**config.mk**
```make
export PLATFORM = asap7
export DESIGN_NAME = memory_arbiter_flat
export DESIGN_NICKNAME = d
export VERILOG_FILES = /design/src/rtl/memory_arbiter_pkg.sv /design/src/rtl/memory_arbiter_if.sv /design/src/rtl/memory_arbiter_pick.sv /design/src/rtl/memory_arbiter.sv /design/src/flat_wrapper.sv
export SDC_FILE = /design/constraint.sdc
export NUM_CORES = 1
export LEC_CHECK = 0
export ABC_AREA = 1
export ABC_CLOCK_PERIOD_IN_PS = 650
export BUFFER_PORTS_ARGS = -buffer_cell BUFx2_ASAP7_75t_R
export CAP_MARGIN = 5
export CORE_ASPECT_RATIO = 1.4
export CORE_MARGIN = 1
export CORE_UTILIZATION = 40
export CORNER = BC
export CTS_CLUSTER_DIAMETER = 15
export DETAILED_ROUTE_END_ITERATION = 8
export MAX_ROUTING_LAYER = M5
export PLACE_DENSITY = 0.73
export SKIP_CTS_REPAIR_TIMING = 1
export SYNTH_ARGS = -nofsm -noshare
export SYNTH_HDL_FRONTEND = slang
export SYNTH_SLANG_ARGS = --single-unit
```
**constraint.sdc**
```tcl
# times in ps, capacitances in fF
create_clock -name clk -period 650 [get_ports clk]
set_input_delay 130 -clock clk [delete_from_list [all_inputs] [get_ports clk]]
set_output_delay 130 -clock clk [all_outputs]
set_load 10 [all_outputs]
```
**src/rtl/memory_arbiter_pkg.sv**
```systemverilog
// -----------------------------------------------------------------------------
// memory_arbiter_pkg
// Shared definitions for the two-port memory arbiter:
//   - 2-bit state encoding constants and the matching FSM enum
//   - port index constants (CPU = port 0, DMA = port 1)
//   - latched access record and a saturating increment helper
// -----------------------------------------------------------------------------
package memory_arbiter_pkg;

    localparam logic [1:0] STATE_IDLE   = 2'd0;
    localparam logic [1:0] STATE_ACCESS = 2'd1;
    localparam logic [1:0] STATE_WAIT   = 2'd2;
    localparam logic [1:0] STATE_DONE   = 2'd3;

    localparam logic PORT_CPU = 1'b0;
    localparam logic PORT_DMA = 1'b1;

    typedef enum logic [1:0] {
        StIdle   = STATE_IDLE,
        StAccess = STATE_ACCESS,
        StWait   = STATE_WAIT,
        StDone   = STATE_DONE
    } state_e;

    // Copy of the granted request; the bus is driven only from this record.
    typedef struct packed {
        logic [15:0] address;
        logic        write;
        logic [7:0]  wdata;
    } access_t;

    function automatic logic [3:0] sat_inc(input logic [3:0] value, input logic [3:0] limit);
        return (value >= limit) ? limit : value + 4'd1;
    endfunction

endpackage

```
**src/rtl/memory_arbiter_if.sv**
```systemverilog
// -----------------------------------------------------------------------------
// memory_arbiter_if
// Groups the requester handshakes, the memory_bus side and the status outputs
// of memory_arbiter.
//   slave  : view of the arbiter (requests and bus read data in; ready, rdata,
//            bus drive and status out)
//   master : view of the environment (requesters plus the memory_bus model)
// -----------------------------------------------------------------------------
interface memory_arbiter_if;

    // Port 0 (CPU)
    logic        m0_req;
    logic [15:0] m0_address;
    logic        m0_write;
    logic [7:0]  m0_wdata;
    logic [7:0]  m0_rdata;
    logic        m0_ready;

    // Port 1 (DMA / loader)
    logic        m1_req;
    logic [15:0] m1_address;
    logic        m1_write;
    logic [7:0]  m1_wdata;
    logic [7:0]  m1_rdata;
    logic        m1_ready;

    // memory_bus side
    logic [15:0] bus_address;
    logic [7:0]  bus_data_in;
    logic [7:0]  bus_data_out;
    logic        bus_enable;
    logic        bus_write_enable;

    // Status
    logic        owner;
    logic        busy;

    modport slave (
        input  m0_req, m0_address, m0_write, m0_wdata,
        input  m1_req, m1_address, m1_write, m1_wdata,
        input  bus_data_out,
        output m0_rdata, m0_ready, m1_rdata, m1_ready,
        output bus_address, bus_data_in, bus_enable, bus_write_enable,
        output owner, busy
    );

    modport master (
        output m0_req, m0_address, m0_write, m0_wdata,
        output m1_req, m1_address, m1_write, m1_wdata,
        output bus_data_out,
        input  m0_rdata, m0_ready, m1_rdata, m1_ready,
        input  bus_address, bus_data_in, bus_enable, bus_write_enable,
        input  owner, busy
    );

endinterface

```
**src/rtl/memory_arbiter_pick.sv**
```systemverilog
// -----------------------------------------------------------------------------
// memory_arbiter_pick
// Purely combinational grant decision.
//   req0_i       : port 0 (CPU) request
//   req1_i       : port 1 (DMA) request
//   starve_cnt_i : consecutive port-0 grants made while port 1 was waiting
//   grant_o      : granted port index (PORT_CPU when nothing is requested)
//   valid_o      : at least one request is pending
// Port 0 wins a tie unless port 1 has already been passed over MAX_HOLD times.
// -----------------------------------------------------------------------------
module memory_arbiter_pick
    import memory_arbiter_pkg::*;
#(
    parameter int unsigned MAX_HOLD = 8
) (
    input  logic       req0_i,
    input  logic       req1_i,
    input  logic [3:0] starve_cnt_i,
    output logic       grant_o,
    output logic       valid_o
);

    always_comb begin
        grant_o = PORT_CPU;
        valid_o = req0_i | req1_i;
        if (req0_i && req1_i) begin
            grant_o = (starve_cnt_i == 4'(MAX_HOLD)) ? PORT_DMA : PORT_CPU;
        end else if (req1_i) begin
            grant_o = PORT_DMA;
        end
    end

endmodule

```
**src/rtl/memory_arbiter.sv**
```systemverilog
// -----------------------------------------------------------------------------
// memory_arbiter
// Two-port arbiter and access sequencer in front of memory_bus.
//   clk    : system clock
//   reset  : asynchronous, active-low reset
//   arb_io : memory_arbiter_if.slave
//            m0_* / m1_* request handshakes (req, address, write, wdata in;
//            rdata, ready out), bus_* drive towards memory_bus, owner, busy.
// Every transaction runs IDLE -> ACCESS -> [WAIT x READ_WAIT] -> DONE with a
// one-cycle ready pulse in DONE. All outputs are registers loaded from the
// next-state values, so an output reflects the state it is registered with.
// -----------------------------------------------------------------------------
module memory_arbiter
    import memory_arbiter_pkg::*;
#(
    parameter int unsigned READ_WAIT = 1,
    parameter int unsigned MAX_HOLD  = 8
) (
    input logic             clk,
    input logic             reset,
    memory_arbiter_if.slave arb_io
);

    state_e      state_q, state_d;
    logic        owner_q, owner_d;
    access_t     acc_q, acc_d;
    logic [3:0]  starve_q, starve_d;
    logic [2:0]  wait_q, wait_d;

    logic        bus_en_q, bus_en_d;
    logic        bus_we_q, bus_we_d;
    logic [15:0] bus_addr_q, bus_addr_d;
    logic [7:0]  bus_din_q, bus_din_d;
    logic        ready0_q, ready0_d;
    logic        ready1_q, ready1_d;
    logic [7:0]  rdata0_q, rdata0_d;
    logic [7:0]  rdata1_q, rdata1_d;
    logic        busy_q, busy_d;

    logic        grant;
    logic        grant_valid;
    logic        capture;

    memory_arbiter_pick #(
        .MAX_HOLD(MAX_HOLD)
    ) u_pick (
        .req0_i      (arb_io.m0_req),
        .req1_i      (arb_io.m1_req),
        .starve_cnt_i(starve_q),
        .grant_o     (grant),
        .valid_o     (grant_valid)
    );

    // Next-state logic: sequencing, latching and starvation tracking.
    always_comb begin
        state_d  = state_q;
        owner_d  = owner_q;
        acc_d    = acc_q;
        starve_d = starve_q;
        wait_d   = wait_q;

        unique case (state_q)
            StIdle: begin
                if (!arb_io.m1_req) begin
                    starve_d = 4'd0;
                end
                if (grant_valid) begin
                    owner_d = grant;
                    state_d = StAccess;
                    if (grant == PORT_DMA) begin
                        acc_d.address = arb_io.m1_address;
                        acc_d.write   = arb_io.m1_write;
                        acc_d.wdata   = arb_io.m1_wdata;
                        starve_d      = 4'd0;
                    end else begin
                        acc_d.address = arb_io.m0_address;
                        acc_d.write   = arb_io.m0_write;
                        acc_d.wdata   = arb_io.m0_wdata;
                        if (arb_io.m1_req) begin
                            starve_d = sat_inc(starve_q, 4'(MAX_HOLD));
                        end
                    end
                end
            end
            StAccess: begin
                if (acc_q.write || (READ_WAIT == 0)) begin
                    state_d = StDone;
                end else begin
                    state_d = StWait;
                    // Counts down the remaining hold cycles, WAIT exits at zero.
                    wait_d  = 3'(READ_WAIT - 1);
                end
            end
            StWait: begin
                if (wait_q == 3'd0) begin
                    state_d = StDone;
                end else begin
                    wait_d = wait_q - 3'd1;
                end
            end
            StDone: begin
                state_d = StIdle;
            end
            default: begin
                state_d = StIdle;
            end
        endcase
    end

    // Output next-values, derived from the state being entered.
    always_comb begin
        bus_en_d   = (state_d == StAccess) || (state_d == StWait);
        bus_we_d   = (state_d == StAccess) && acc_d.write;
        bus_addr_d = bus_en_d ? acc_d.address : 16'h0000;
        bus_din_d  = bus_en_d ? acc_d.wdata : 8'h00;
        busy_d     = (state_d != StIdle);

        ready0_d   = (state_d == StDone) && (owner_d == PORT_CPU);
        ready1_d   = (state_d == StDone) && (owner_d == PORT_DMA);

        // DONE is only ever entered from ACCESS or WAIT, so this fires once.
        capture    = (state_d == StDone) && (state_q != StDone) && !acc_d.write;
        rdata0_d   = (capture && (owner_d == PORT_CPU)) ? arb_io.bus_data_out : rdata0_q;
        rdata1_d   = (capture && (owner_d == PORT_DMA)) ? arb_io.bus_data_out : rdata1_q;
    end

    always_ff @(posedge clk or negedge reset) begin
        if (!reset) begin
            state_q    <= StIdle;
            owner_q    <= PORT_CPU;
            acc_q      <= '0;
            starve_q   <= 4'd0;
            wait_q     <= 3'd0;
            bus_en_q   <= 1'b0;
            bus_we_q   <= 1'b0;
            bus_addr_q <= 16'h0000;
            bus_din_q  <= 8'h00;
            ready0_q   <= 1'b0;
            ready1_q   <= 1'b0;
            rdata0_q   <= 8'h00;
            rdata1_q   <= 8'h00;
            busy_q     <= 1'b0;
        end else begin
            state_q    <= state_d;
            owner_q    <= owner_d;
            acc_q      <= acc_d;
            starve_q   <= starve_d;
            wait_q     <= wait_d;
            bus_en_q   <= bus_en_d;
            bus_we_q   <= bus_we_d;
            bus_addr_q <= bus_addr_d;
            bus_din_q  <= bus_din_d;
            ready0_q   <= ready0_d;
            ready1_q   <= ready1_d;
            rdata0_q   <= rdata0_d;
            rdata1_q   <= rdata1_d;
            busy_q     <= busy_d;
        end
    end

    assign arb_io.m0_ready         = ready0_q;
    assign arb_io.m1_ready         = ready1_q;
    assign arb_io.m0_rdata         = rdata0_q;
    assign arb_io.m1_rdata         = rdata1_q;
    assign arb_io.bus_address      = bus_addr_q;
    assign arb_io.bus_data_in      = bus_din_q;
    assign arb_io.bus_enable       = bus_en_q;
    assign arb_io.bus_write_enable = bus_we_q;
    assign arb_io.owner            = owner_q;
    assign arb_io.busy             = busy_q;

endmodule

```
**src/flat_wrapper.sv**
```systemverilog
// flat-port wrapper written by rule: the top's interface ports become plain ports
module memory_arbiter_flat import memory_arbiter_pkg::*;
#(
    parameter int unsigned READ_WAIT = 1,
    parameter int unsigned MAX_HOLD  = 8
)
  (clk, reset, arb_io_m0_req, arb_io_m0_address, arb_io_m0_write, arb_io_m0_wdata, arb_io_m1_req, arb_io_m1_address, arb_io_m1_write, arb_io_m1_wdata, arb_io_bus_data_out, arb_io_m0_rdata, arb_io_m0_ready, arb_io_m1_rdata, arb_io_m1_ready, arb_io_bus_address, arb_io_bus_data_in, arb_io_bus_enable, arb_io_bus_write_enable, arb_io_owner, arb_io_busy);
  memory_arbiter_if arb_io_i ();
  input logic clk;
  input logic reset;
  input wire logic [$bits(arb_io_i.m0_req)-1:0] arb_io_m0_req;
  input wire logic [$bits(arb_io_i.m0_address)-1:0] arb_io_m0_address;
  input wire logic [$bits(arb_io_i.m0_write)-1:0] arb_io_m0_write;
  input wire logic [$bits(arb_io_i.m0_wdata)-1:0] arb_io_m0_wdata;
  input wire logic [$bits(arb_io_i.m1_req)-1:0] arb_io_m1_req;
  input wire logic [$bits(arb_io_i.m1_address)-1:0] arb_io_m1_address;
  input wire logic [$bits(arb_io_i.m1_write)-1:0] arb_io_m1_write;
  input wire logic [$bits(arb_io_i.m1_wdata)-1:0] arb_io_m1_wdata;
  input wire logic [$bits(arb_io_i.bus_data_out)-1:0] arb_io_bus_data_out;
  output wire logic [$bits(arb_io_i.m0_rdata)-1:0] arb_io_m0_rdata;
  output wire logic [$bits(arb_io_i.m0_ready)-1:0] arb_io_m0_ready;
  output wire logic [$bits(arb_io_i.m1_rdata)-1:0] arb_io_m1_rdata;
  output wire logic [$bits(arb_io_i.m1_ready)-1:0] arb_io_m1_ready;
  output wire logic [$bits(arb_io_i.bus_address)-1:0] arb_io_bus_address;
  output wire logic [$bits(arb_io_i.bus_data_in)-1:0] arb_io_bus_data_in;
  output wire logic [$bits(arb_io_i.bus_enable)-1:0] arb_io_bus_enable;
  output wire logic [$bits(arb_io_i.bus_write_enable)-1:0] arb_io_bus_write_enable;
  output wire logic [$bits(arb_io_i.owner)-1:0] arb_io_owner;
  output wire logic [$bits(arb_io_i.busy)-1:0] arb_io_busy;
  assign arb_io_i.m0_req = arb_io_m0_req;
  assign arb_io_i.m0_address = arb_io_m0_address;
  assign arb_io_i.m0_write = arb_io_m0_write;
  assign arb_io_i.m0_wdata = arb_io_m0_wdata;
  assign arb_io_i.m1_req = arb_io_m1_req;
  assign arb_io_i.m1_address = arb_io_m1_address;
  assign arb_io_i.m1_write = arb_io_m1_write;
  assign arb_io_i.m1_wdata = arb_io_m1_wdata;
  assign arb_io_i.bus_data_out = arb_io_bus_data_out;
  assign arb_io_m0_rdata = arb_io_i.m0_rdata;
  assign arb_io_m0_ready = arb_io_i.m0_ready;
  assign arb_io_m1_rdata = arb_io_i.m1_rdata;
  assign arb_io_m1_ready = arb_io_i.m1_ready;
  assign arb_io_bus_address = arb_io_i.bus_address;
  assign arb_io_bus_data_in = arb_io_i.bus_data_in;
  assign arb_io_bus_enable = arb_io_i.bus_enable;
  assign arb_io_bus_write_enable = arb_io_i.bus_write_enable;
  assign arb_io_owner = arb_io_i.owner;
  assign arb_io_busy = arb_io_i.busy;
  memory_arbiter #(.READ_WAIT(READ_WAIT), .MAX_HOLD(MAX_HOLD)) u_core (.clk(clk), .reset(reset), .arb_io(arb_io_i));
endmodule
```
**asap7_excerpts/config.mk**
```make
# Excerpt of asap7/config.mk
# A value set with ?= is a default, which the design's own settings replace.
export DONT_USE_CELLS          = *x1p*_ASAP7* *xp*_ASAP7*
export DONT_USE_CELLS          += SDF* ICG*
export MIN_ROUTING_LAYER       ?= M2
export MIN_CLK_ROUTING_LAYER   ?= M4
export MAX_ROUTING_LAYER       ?= M7
```
**asap7_excerpts/tech.lef**
```lef
# Excerpt of asap7/lef/asap7_tech_1x_201209.lef
LAYER M1
  TYPE ROUTING ;
  DIRECTION VERTICAL ;
  PITCH 0.036 ;
  WIDTH 0.018 ;
END M1
LAYER M2
  TYPE ROUTING ;
  DIRECTION HORIZONTAL ;
  WIDTH 0.018 ;
  PITCH 0.045 0.036 ;
END M2
LAYER M3
  TYPE ROUTING ;
  DIRECTION VERTICAL ;
  PITCH 0.036 ;
  WIDTH 0.018 ;
END M3
LAYER M4
  TYPE ROUTING ;
  DIRECTION HORIZONTAL ;
  PITCH 0.048 ;
  WIDTH 0.024 ;
END M4
LAYER M5
  TYPE ROUTING ;
  DIRECTION VERTICAL ;
  PITCH 0.048 ;
  WIDTH 0.024 ;
END M5
LAYER M6
  TYPE ROUTING ;
  DIRECTION HORIZONTAL ;
  PITCH 0.064 ;
  WIDTH 0.032 ;
END M6
LAYER M7
  TYPE ROUTING ;
  DIRECTION VERTICAL ;
  PITCH 0.064 ;
  WIDTH 0.032 ;
  TYPE ROUTING ;
  DIRECTION VERTICAL ;
END M7
# Excerpt of asap7/lef/asap7sc7p5t_28_R_1x_220121a.lef
SITE asap7sc7p5t
  CLASS CORE ;
  SIZE 0.054 BY 0.270 ;
END asap7sc7p5t
```
**asap7_excerpts/setRC.tcl**
```tcl
# Excerpt of asap7/setRC.tcl
# kohm/um and fF/um, for estimates until the routed wires are extracted.
set_layer_rc -layer M2 -resistance 4.62311E-02 -capacitance 1.84542E-01
set_layer_rc -layer M3 -resistance 3.63251E-02 -capacitance 1.53955E-01
set_layer_rc -layer M4 -resistance 2.03083E-02 -capacitance 1.89434E-01
set_layer_rc -layer M5 -resistance 1.93005E-02 -capacitance 1.71593E-01
set_layer_rc -layer M6 -resistance 1.18619E-02 -capacitance 1.76146E-01
set_layer_rc -layer M7 -resistance 1.25311E-02 -capacitance 1.47030E-01
set_wire_rc -signal -resistance 3.23151E-02 -capacitance 1.73323E-01
set_wire_rc -clock -resistance 5.13971E-02 -capacitance 1.44549E-01
```
**asap7_excerpts/cells.lib**
```liberty
/* Excerpt of the cell library that the flow read, with its values unchanged. Cells: for some kinds
   of gate, the type with the most total area after synthesis (run 1). It also covers part of the
   worst setup path after synthesis (run 1). Delay tables are given for some arcs of that path, cut
   to the rows and columns near its slews and loads. Units and nominal conditions, the same in each
   file, are given once. Other cells, attributes and tables are omitted. */
/* asap7/lib/NLDM/asap7sc7p5t_AO_RVT_FF_nldm_211120.lib.gz */
library (asap7sc7p5t_AO_RVT_FF_nldm_211120) {
  delay_model : table_lookup;
  capacitive_load_unit (1,ff);
  leakage_power_unit : "1pW";
  time_unit : "1ps";
  voltage_unit : "1V";
  input_threshold_pct_fall : 50;
  input_threshold_pct_rise : 50;
  nom_temperature : 0;
  nom_voltage : 0.77;
  output_threshold_pct_fall : 50;
  output_threshold_pct_rise : 50;
  slew_lower_threshold_pct_fall : 10;
  slew_lower_threshold_pct_rise : 10;
  slew_upper_threshold_pct_fall : 90;
  slew_upper_threshold_pct_rise : 90;
  operating_conditions (PVT_0P77V_0C) {
    process : 1;
    temperature : 0;
    voltage : 0.77;
  }
  lu_table_template (delay_template_7x7_x1) {
    variable_1 : input_net_transition;
    variable_2 : total_output_net_capacitance;
  }
  cell (AOI21x1_ASAP7_75t_R) {
    area : 0.11664;
    leakage_power () {
      value : 80.7926;
    }
    pin (Y) {
      direction : output;
      function : "(!A1 * !B) + (!A2 * !B)";
      max_capacitance : 23.04;
      timing () {
        related_pin : "A2";
        timing_sense : negative_unate;
        timing_type : combinational;
        cell_rise (delay_template_7x7_x1) {
          index_1 ("10, 20");
          index_2 ("0.72, 1.44");
          values ( \
            "8.77546, 10.6628", \
            "10.5845, 12.7651" \
          );
        }
      }
    }
    pin (A1) {
      direction : input;
      capacitance : 1.23979;
    }
    pin (A2) {
      direction : input;
      capacitance : 1.08977;
    }
    pin (B) {
      direction : input;
      capacitance : 1.24162;
    }
  }
}
/* asap7/lib/NLDM/asap7sc7p5t_INVBUF_RVT_FF_nldm_220122.lib.gz */
library (asap7sc7p5t_INVBUF_RVT_FF_nldm_211120) {
  lu_table_template (delay_template_7x7_x1) {
    variable_1 : input_net_transition;
    variable_2 : total_output_net_capacitance;
  }
  cell (BUFx3_ASAP7_75t_R) {
    area : 0.08748;
    pin (Y) {
      direction : output;
      function : "A";
      max_capacitance : 92.16;
      timing () {
        related_pin : "A";
        timing_sense : positive_unate;
        timing_type : combinational;
        cell_fall (delay_template_7x7_x1) {
          index_1 ("5, 10, 20");
          index_2 ("1.44, 2.88, 5.76");
          values ( \
            "12.1753, 13.7857, 16.5021", \
            "13.7892, 15.4008, 18.1104", \
            "16.8735, 18.4813, 21.196" \
          );
        }
      }
    }
    pin (A) {
      direction : input;
      capacitance : 0.693513;
    }
  }
  cell (INVx1_ASAP7_75t_R) {
    area : 0.04374;
    pin (Y) {
      direction : output;
      function : "!A";
      max_capacitance : 46.08;
      timing () {
        related_pin : "A";
        timing_sense : negative_unate;
        timing_type : combinational;
        cell_rise (delay_template_7x7_x1) {
          index_1 ("10, 20");
          index_2 ("2.88, 5.76");
          values ( \
            "12.5882, 20.1878", \
            "16.0743, 23.6779" \
          );
        }
      }
    }
    pin (A) {
      direction : input;
      capacitance : 0.683716;
    }
  }
}
/* asap7/lib/NLDM/asap7sc7p5t_OA_RVT_FF_nldm_211120.lib.gz */
library (asap7sc7p5t_OA_RVT_FF_nldm_211120) {
  cell (OAI21x1_ASAP7_75t_R) {
    area : 0.11664;
    leakage_power () {
      value : 91.5746;
    }
    pin (Y) {
      direction : output;
      function : "(!A1 * !A2) + (!B)";
      max_capacitance : 46.08;
    }
    pin (A1) {
      direction : input;
      capacitance : 1.23921;
    }
    pin (A2) {
      direction : input;
      capacitance : 1.07892;
    }
    pin (B) {
      direction : input;
      capacitance : 1.37889;
    }
  }
}
/* asap7/lib/NLDM/asap7sc7p5t_SIMPLE_RVT_FF_nldm_211120.lib.gz */
library (asap7sc7p5t_SIMPLE_RVT_FF_nldm_250407) {
  lu_table_template (delay_template_7x7) {
    variable_1 : input_net_transition;
    variable_2 : total_output_net_capacitance;
  }
  cell (NAND2x1_ASAP7_75t_R) {
    area : 0.08748;
    cell_leakage_power : 73.0228;
    leakage_power () {
      value : 73.0228;
    }
    pin (Y) {
      direction : output;
      function : "(!A) + (!B)";
      max_capacitance : 46.08;
    }
    pin (A) {
      direction : input;
      capacitance : 1.07898;
    }
    pin (B) {
      direction : input;
      capacitance : 1.08055;
    }
  }
  cell (NAND2x2_ASAP7_75t_R) {
    area : 0.1458;
    pin (Y) {
      direction : output;
      function : "(!A) + (!B)";
      max_capacitance : 92.16;
      timing () {
        related_pin : "B";
        timing_sense : negative_unate;
        timing_type : combinational;
        cell_rise (delay_template_7x7) {
          index_1 ("5, 10, 20");
          index_2 ("1.44, 2.88, 5.76");
          values ( \
            "6.34255, 8.44249, 12.4331", \
            "7.92297, 10.0419, 14.0515", \
            "10.1703, 12.9648, 17.418" \
          );
        }
      }
    }
    pin (A) {
      direction : input;
      capacitance : 2.09909;
    }
    pin (B) {
      direction : input;
      capacitance : 2.22176;
    }
  }
  cell (OR2x2_ASAP7_75t_R) {
    area : 0.08748;
    pin (Y) {
      direction : output;
      function : "(A) + (B)";
      max_capacitance : 92.16;
      timing () {
        related_pin : "A";
        timing_sense : positive_unate;
        timing_type : combinational;
        cell_fall (delay_template_7x7) {
          index_1 ("5, 10");
          index_2 ("1.44, 2.88");
          values ( \
            "16.6202, 19.0773", \
            "17.8061, 20.2612" \
          );
        }
      }
    }
    pin (A) {
      direction : input;
      capacitance : 0.574119;
    }
    pin (B) {
      direction : input;
      capacitance : 0.572042;
    }
  }
}
/* asap7/lib/NLDM/asap7sc7p5t_SEQ_RVT_FF_nldm_220123.lib */
library (asap7sc7p5t_SEQ_RVT_FF_nldm_220123) {
  cell (DFFASRHQNx1_ASAP7_75t_R) {
    area : 0.37908;
    leakage_power () {
      value : 190.671;
    }
    pin (QN) {
      direction : output;
      function : "IQN";
      max_capacitance : 46.08;
    }
    pin (CLK) {
      direction : input;
      capacitance : 0.503152;
    }
    pin (D) {
      direction : input;
      capacitance : 0.623429;
    }
    pin (RESETN) {
      direction : input;
      capacitance : 0.802909;
    }
    pin (SETN) {
      direction : input;
      capacitance : 1.16446;
    }
    ff (IQN,IQNN) {
      clear : "!SETN";
      clocked_on : "CLK";
      next_state : "!D";
      preset : "!RESETN";
    }
  }
}
```
# Word-level counts from Yosys, hierarchy flattened
# Cells that the tools add are included.
# word_totals
output_inout_bits	46
regBits	80
# classes
bitwise_logic	2
muxes	22
add_sub_neg	2
n_reduce_logical	15
eq_ne	10
n_lt_le_gt_ge	1
# op_table
cell	n
2-to-1 mux 25 bit	3
2-to-1 mux 4 bit	5
2-to-1 mux 16 bit	1
equality test 2 bit, second input constant	4
logical AND 1 bit	8
2-to-1 mux 8 bit	1
one-hot mux 2 bit (4 select lines)	1
2-to-1 mux 1 bit	6
2-to-1 mux 3 bit	2
!= test 2 bit, second input constant	3
one-hot mux 3 bit (2 select lines)	1
adder 4 x 1 -> 4 bit, second input constant	1
equality test 2 x 1 -> 1 bit, second input constant	2
equality test 4 bit, second input constant	1
>= comparator 4 bit, second input constant	1
2-to-1 mux 2 bit	2
nonzero test 2 bit	2
logical NOT 3 bit	1
AND reduction 3 bit	1
subtractor 3 x 1 -> 3 bit, second input constant	1
logical NOT 2 bit	1
logical NOT 1 bit	1
logical OR 1 bit	1
NOT 1 bit	1
bitwise OR 1 bit	1

# Longest topological paths before layout
# Gate-level depths: netlist (run 1).
# depth
word_depth	9
mapped_depth	11

# Cells and area by module
# From an unflattened synthesis (run 1), not the netlist that was laid out.
# hier_totals
hier_cells	389
area_unflattened_um2	57.168
# by_module_without_submodules
mod	seq_area_each_um2	n_inst	area_per_inst_um2	cells_each
memory_arbiter	30.326	1	56.600	382
memory_arbiter_pick	0.000	1	0.569	7

# Worst setup path after synthesis (run 1)
# Ideal clock, no wire load.
# synth_timing
path_type	input port to flip-flop
startpoint	in arb_io_m1_req
endpoint	reg u_core.rdata0_q[7], in the netlist u_core.arb_io.m0_rdata[7]
arrival_time_ps	271.7
slack_ps	363.2
required_ps	634.9
path_buffers	3
path_stages	10
setup_ps	15.1
path_cell_list	OR2x2 > BUFx3 > AND2x4 > INVx1 > AOI21x1 > AOI21x1 > BUFx6f > BUFx6f > NAND3x1 > NAND2x2
# synth_via
elab_chain_cells	8
elab_cells_between_ends	17
# synth_lines
element	line	text
start, declared	flat_wrapper.sv:15	input wire logic [$bits(arb_io_i.m1_req)-1:0] arb_io_m1_req;
parallel branches: the longest is 7 deep, another holds one-hot mux 2 bit (4 select lines)	-	
logical AND 1 bit (*)	memory_arbiter.sv:123	rdata0_d = (capture && (owner_d == PORT_CPU)) ? arb_io.bus_data_out : rdata0_q;
end signal, assigned	memory_arbiter.sv:155	rdata0_q <= rdata0_d;
end, declared	memory_arbiter.sv:36	logic [7:0] rdata0_q, rdata0_d;
# Every way passes the cells marked *.
# A chain may end at the register's enable or synchronous reset.

# Worst setup path after layout (run 1)
# layout_timing
startpoint	in arb_io_m0_req
endpoint	reg u_core.rdata1_q[5], in the netlist u_core.arb_io.m1_rdata[5]
# layout_via
elab_chain_cells	8
elab_cells_between_ends	15
# layout_lines
element	line	text
start, declared	flat_wrapper.sv:11	input wire logic [$bits(arb_io_i.m0_req)-1:0] arb_io_m0_req;
parallel branches: the longest is 7 deep, another holds one-hot mux 2 bit (4 select lines)	-	
logical AND 1 bit (*)	memory_arbiter.sv:124	rdata1_d = (capture && (owner_d == PORT_DMA)) ? arb_io.bus_data_out : rdata1_q;
end signal, assigned	memory_arbiter.sv:156	rdata1_q <= rdata1_d;
end, declared	memory_arbiter.sv:37	logic [7:0] rdata1_q, rdata1_d;
# Marked as above.

# The excerpt's cells in the synthesized netlist (run 1)
# synth_cells_by_type
cell	n	total_area_um2
DFFASRHQNx1	80	30.326
OAI21x1	43	5.016
NAND2x1	38	3.324
AOI21x1	28	3.266
INVx1	64	2.799
NAND2x2	11	1.604
BUFx3	4	0.350
OR2x2	1	0.087
types not in the excerpt (18)	115	12.028
total	384	58.801

# Cell delays on the worst setup path before layout (run 1)
# Ideal clock, no wire load.
# synth_path_start
path_type	input port to flip-flop
port_arrival_ps	130.0
# synth_path_arcs
cell	pins	edges	input_slew_ps	fanout	load_fF	cell_delay_ps
OR2x2	A->Y	fall->fall	0.0	1	0.69	14.2
BUFx3	A->Y	fall->fall	6.1	8	5.34	16.5
AND2x4	A->Y	fall->fall	12.1	10	7.46	20.0
INVx1	A->Y	fall->rise	12.8	3	2.90	13.6
AOI21x1	B->Y	rise->fall	19.9	1	1.09	9.3
AOI21x1	A2->Y	fall->rise	13.7	1	1.33	11.1
BUFx6f	A->Y	rise->rise	15.5	7	9.83	17.9
BUFx6f	A->Y	rise->rise	13.4	10	14.16	19.5
NAND3x1	A->Y	rise->fall	17.7	1	2.22	11.6
NAND2x2	B->Y	fall->rise	17.3	1	0.62	8.1
# synth_capture
arrival_time_ps	271.7
required_ps	634.9
slack_ps	363.2

==> impl_metrics.json, run 1 <==
{
  "hold_path_end": "u_core.arb_io.bus_data_in[4]",
  "clock_path_buffers": 2,
  "num_rows": 52,
  "synth_warnings": 1,
  "fp.dieW_um": 12.2,
  "syn_to_final_growth_pct": 24.7,
  "numCtsBuffers": 9,
  "use_m3_pct": 14.9,
  "drt_wl_total_mm": 1.16,
  "synth.distinct_cells": 26,
  "use_m2_pct": 15.7,
  "core_sq_um": 143,
  "p_seq_share_pct": 30.0,
  "avgSynthCellArea_sq_um": 0.153,
  "slew_headroom_pct": 48.5,
  "reg2reg_depth": 7,
  "ys_seq_area_share_pct": 51.6,
  "busiest_layer": "M2",
  "drive_gt1_share_pct": 30.6,
  "vias": 3989,
  "clock-sinks": 80,
  "fin_crit_ps": 343,
  "overflow": 0,
  "status": "complete, no violations",
  "path_cells": "BUFx2, OAI21x1, NAND2x2, INVx2, NAND2x1, AOI21x1, BUFx12f, NAND3x1, NAND2x2",
  "r2r_end": "u_core.arb_io.m1_rdata[7]",
  "grt_pass1_vias": 3941,
  "critPathMaxStageDelay_ps": 58,
  "postRouteAntennaNets": 0,
  "maxCapViolations": 0,
  "worst_ep_arrival_time_ps": 385,
  "min_path_cells": 2,
  "synth-main-ff-cell": "DFFASRHQNx1",
  "n_antenna_cell": 0,
  "layout_common_cells": "BUFx2, DFFASRHQNx1, TIEHIx1",
  "routedWlPerCell_um": 1.72,
  "crit_type": "primary input to flip-flop",
  "drc": 0,
  "vias_per_cell": 5.93,
  "combPwrFrac_pct": 59.0,
  "p_sw_uw": 515,
  "grt_pass1_wl_mm": 1.89,
  "fin_crit_sh_pct": 52.8,
  "ys_seq_elements": 80,
  "track_usage_pct": 9.47,
  "hp-start": "u_core.acc_q[4]",
  "p_int_uw": 521,
  "p_leak_nw": 31.4,
  "grt_start_max_net_pins": 61,
  "clock-root-buffer": "BUFx4",
  "drt_pass1_iterations": 3,
  "synthArstFlopShare_pct": 100,
  "layout_commonest_cell": "BUFx2",
  "ff2ff_setup_slack_ps": 320,
  "place_hpwl_um": 879,
  "swShare_pct": 49.7,
  "whs_ps": 44.6,
  "power.density_nw_per_um2": 14100,
  "synth_area_sq_um": 58.8,
  "cp-start-kind": "primary input",
  "cp-end-kind": "flip-flop",
  "r2r_start": "u_core.state_q[1]",
  "htreeDepth": 3,
  "place_congestion": 0.583,
  "clock_skew_ps": 3.41,
  "grt_use_m4_pct": 2.53,
  "crit_slowest_cell": "NAND2x2",
  "first_iter_violations": 96,
  "hold_violations": 0,
  "setup_viol": 0,
  "crit_required_ps": 692,
  "dieHeight_um": 16.3,
  "irDropWorstVdd_v": 0.00426,
  "tns_ps": 0,
  "max_slew.worst_pin.slew_ps": 165,
  "dieArea_sq_um": 200,
  "clk_pin_slew_ps": 19,
  "final_nets": 626,
  "clock_latency_ps": 47,
  "rsz0062_at_grt": "no",
  "cp_max_fo": 28,
  "port_buffers": 107,
  "power_frac_clock_pct": 10.9,
  "postSynthCellCount": 384,
  "io_pins": 108,
  "crit_top_cell": "NAND2x2",
  "max_freq_mhz": 2910,
  "initial_core_util_pct": 41.0,
  "hold_class": "flip-flop to flip-flop",
  "slew_viol_final": 0,
  "cts_tree": "done"
}
[through the flow]
step	area [sq um]	utilization, %	cells	total power, mW	worst slack [ps]
global placement	71.5	49.9	656	0.913	240
floorplan	62.3	-	463	0.846	363
CTS	73.3	51.2	673	1.04	309
finish	73.3	51.2	673	1.04	307
detailed placement	71.7	50.1	657	0.931	261
global route	73.3	51.2	673	1.07	297
[worst max-delay path, delay by kind of cell]
kind	cells	cell delay (ps)
AND/OR/NAND/NOR	4	106
AO/OA/AOI/OAI	2	46
buffers and inverters	3	92
[sequential cells by signal (all words and copies together), names as in the netlist, 2 cells and up]
name,cells
u_core.acc_q,25
u_core.arb_io.bus_address,16
u_core.arb_io.bus_data_in,8
u_core.arb_io.m0_rdata,8
u_core.arb_io.m1_rdata,8
u_core.starve_q,4
u_core.state_q,2
u_core.wait_q,3
[routing by layer]
metal	vias up	wire length [um]
M1	1512	-
M2	2182	415
M3	244	578
M4	51	109
M5	0	53
M6	0	0
M7	-	0
[logic make-up after synthesis]
logic type | after synthesis | synth area share, %
buffers and inverters | 86 | 7.96
AOI/OAI and AO/OA | 133 | 24.2
and+or+nand+nor | 84 | 16.2
DFF | 80 | 51.6
other | 1 | 0.0744
[worst max path at each step]
stage | from | end | slack (ps) | cells past startpoint
after floorplan | arb_io_m1_req | u_core.arb_io.m0_rdata[7] | 363 | 10
after global placement | arb_io_m0_req | u_core.arb_io.m1_rdata[1] | 240 | 8
after detailed placement | arb_io_m0_req | u_core.arb_io.m1_rdata[1] | 261 | 9
after CTS | arb_io_m0_req | u_core.arb_io.m1_rdata[4] | 309 | 9
after global routing | arb_io_m0_req | u_core.arb_io.m1_rdata[2] | 297 | 9
final | arb_io_m0_req | u_core.arb_io.m1_rdata[5] | 307 | 9
[cell usage after synthesis, types with 3 or more instances]
master / number / area, sq um
BUFx3: 4 / 0.350
NAND2x2: 11 / 1.60
NOR2x1: 6 / 0.525
INVx2: 3 / 0.175
AO21x1: 31 / 2.71
NAND2x1: 38 / 3.32
INVx1: 64 / 2.80
OAI21x1: 43 / 5.02
AOI21x1: 28 / 3.27
DFFASRHQNx1: 80 / 30.3
OA21x2: 27 / 2.76
NAND3x1: 18 / 2.89
BUFx6f: 3 / 0.437
BUFx2: 11 / 0.802
[power by group through the flow]
stage               Sequential [mW]  Combinational (mW)  Clock [mW]
floorplan                     0.313               0.533           0
detailed placement            0.317               0.613           0
global route                  0.315               0.638       0.119
finish                        0.311               0.612       0.113
global placement              0.316               0.597           0
CTS                           0.312               0.615       0.115
[cell type report]
class,instances,area [sq um]
sequential,80,30.3
tap,104,3.03
fill,749,70.0
multi-input combinational,217,23.8
tie,80,3.50
timing repair buffer,109,8.15
inverter,67,2.97
clock buffer,12,1.24
clock inverter,4,0.350
No activity file was read; power rests on OpenSTA's default activity.
==> inputs of run 2 (changes only) <==
ABC_CLOCK_PERIOD_IN_PS = 293   (was 650)
PLACE_DENSITY = 0.76   (was 0.73)
clock period = 293 ps   (was 650 ps; I/O delays follow)
==> impl_metrics.json, run 2 (same netlist as run 1, synthesis figures left out) <==
{
  "drc": 0,
  "final_area_sq_um": 73.9,
  "utilization_pct": 51.5,
  "slew_viol_final": 0,
  "grt_pass1_wl_mm": 1.87,
  "largest_reg_flops": 25,
  "first_iter_violations": 100,
  "num_rows": 52,
  "status": "complete, no violations",
  "critPathTopFamily": "compound AO/OA/AOI/OAI gates",
  "path_cells": "NAND2x1, INVx1, AND2x4, OAI21x1, OAI21x1, OAI21x1, NAND2x2",
  "dieHeight_um": 16.3,
  "vias_per_cell": 5.86,
  "irDropWorstVdd_v": 0.00832,
  "postRouteAntennaNets": 0,
  "clk_pin_slew_ps": 19,
  "place_hpwl_um": 891,
  "fin_crit_sh_pct": 89.0,
  "numCtsBuffers": 9,
  "core_sq_um": 143,
  "slew_headroom_pct": 58.2,
  "cts_tree": "done",
  "total_power_mw": 2.32,
  "hold_violations": 0,
  "critPathMaxStageDelay_ps": 61,
  "max_slew.worst_pin.slew_ps": 134,
  "grt_pass1_vias": 3992,
  "clock_skew_ps": 3.41,
  "p_leak_nw": 31.9,
  "r2r_start": "u_core.state_q[1]",
  "fp.dieW_um": 12.2,
  "power.density_nw_per_um2": 31300,
  "cp-end-kind": "flip-flop",
  "fin_crit_ps": 261,
  "port_buffers": 107,
  "layout_common_cells": "BUFx2, DFFASRHQNx1, TIEHIx1",
  "io_pins": 108,
  "cp-startpoint": "u_core.state_q[1]",
  "dieArea_sq_um": 200,
  "cp_max_fo": 28,
  "layout_commonest_cell": "BUFx2",
  "n_antenna_cell": 0,
  "cp-start-kind": "flip-flop",
  "drt_wl_total_mm": 1.16,
  "htreeDepth": 3,
  "rsz0062_at_grt": "no",
  "whs_ps": 19.3,
  "clock-root-buffer": "BUFx4",
  "drt_pass1_iterations": 3,
  "layout_setup_ws_ps": 32.2,
  "crit_required_ps": 327,
  "dp_slack_ps": 32.8,
  "max_freq_mhz": 3830,
  "setup_viol": 0,
  "clock_path_buffers": 2,
  "largest_register": "u_core.acc_q",
  "clock-sinks": 80,
  "routedWlPerCell_um": 1.70,
  "place_area_sq_um": 72.1,
  "worst-path-buf-inv": 1,
  "drive_gt1_share_pct": 31.3,
  "tns_ps": 0,
  "post-place-cells": 663,
  "crit_top_cell": "OAI21x1",
  "final_cell_count_no_fill": 679,
  "hold_class": "primary input to asynchronous set/reset pin",
  "crit_type": "flip-flop to flip-flop",
  "final_nets": 632,
  "crit_slowest_cell": "OAI21x1",
  "place_congestion": 0.577,
  "overflow": 0,
  "track_usage_pct": 9.45,
  "initial_core_util_pct": 41.0,
  "clock_latency_ps": 47,
  "grt_start_max_net_pins": 33,
  "vias": 3982,
  "maxCapViolations": 0,
  "worst_ep_arrival_time_ps": 295,
  "syn_to_final_growth_pct": 25.6
}
## run 2: cell count changes in the layout (fill, tap and decap cells not counted), sizes merged
cell and change:
INV +1, BUF +5
## run 2: final timing paths
path | slack [ps] | end | cells past startpoint
min in group clk | 24 | u_core.acc_q[20] | 3
min | 19 | u_core.arb_io.bus_data_in[7] | 1
min reg2reg | 45 | u_core.arb_io.bus_address[14] | 2
max reg2reg | 32 | u_core.arb_io.m1_rdata[2] | 7
max | 32 | u_core.arb_io.m1_rdata[2] | 7
max in group asynchronous | 199 | u_core.arb_io.m0_rdata[5] | 2
## run 2: where the power goes
part	leakage (nW)	total, mW	switching (mW)	internal [mW]
Combinational	21.6	1.35	0.935	0.415
Sequential	8.91	0.690	0.0628	0.627
Clock	1.41	0.276	0.153	0.123
## run 2: cell type report
cell class | count | area [sq um]
clock buffer | 11 | 1.33
sequential | 80 | 30.3
tap | 104 | 3.03
multi-input combinational | 217 | 23.8
inverter | 67 | 2.97
tie | 80 | 3.50
clock inverter | 5 | 0.452
fill | 722 | 69.4
timing repair buffer | 115 | 8.50
## run 2: layer usage
metal | routed length [um] | global-route usage, % | up-vias
M2 | 400 | 14.9 | 2180
M1 | - | - | 1524
M6 | 0 | - | 0
M5 | 50 | 2.44 | 0
M3 | 597 | 15.4 | 227
M7 | 0 | - | -
M4 | 107 | 2.53 | 51
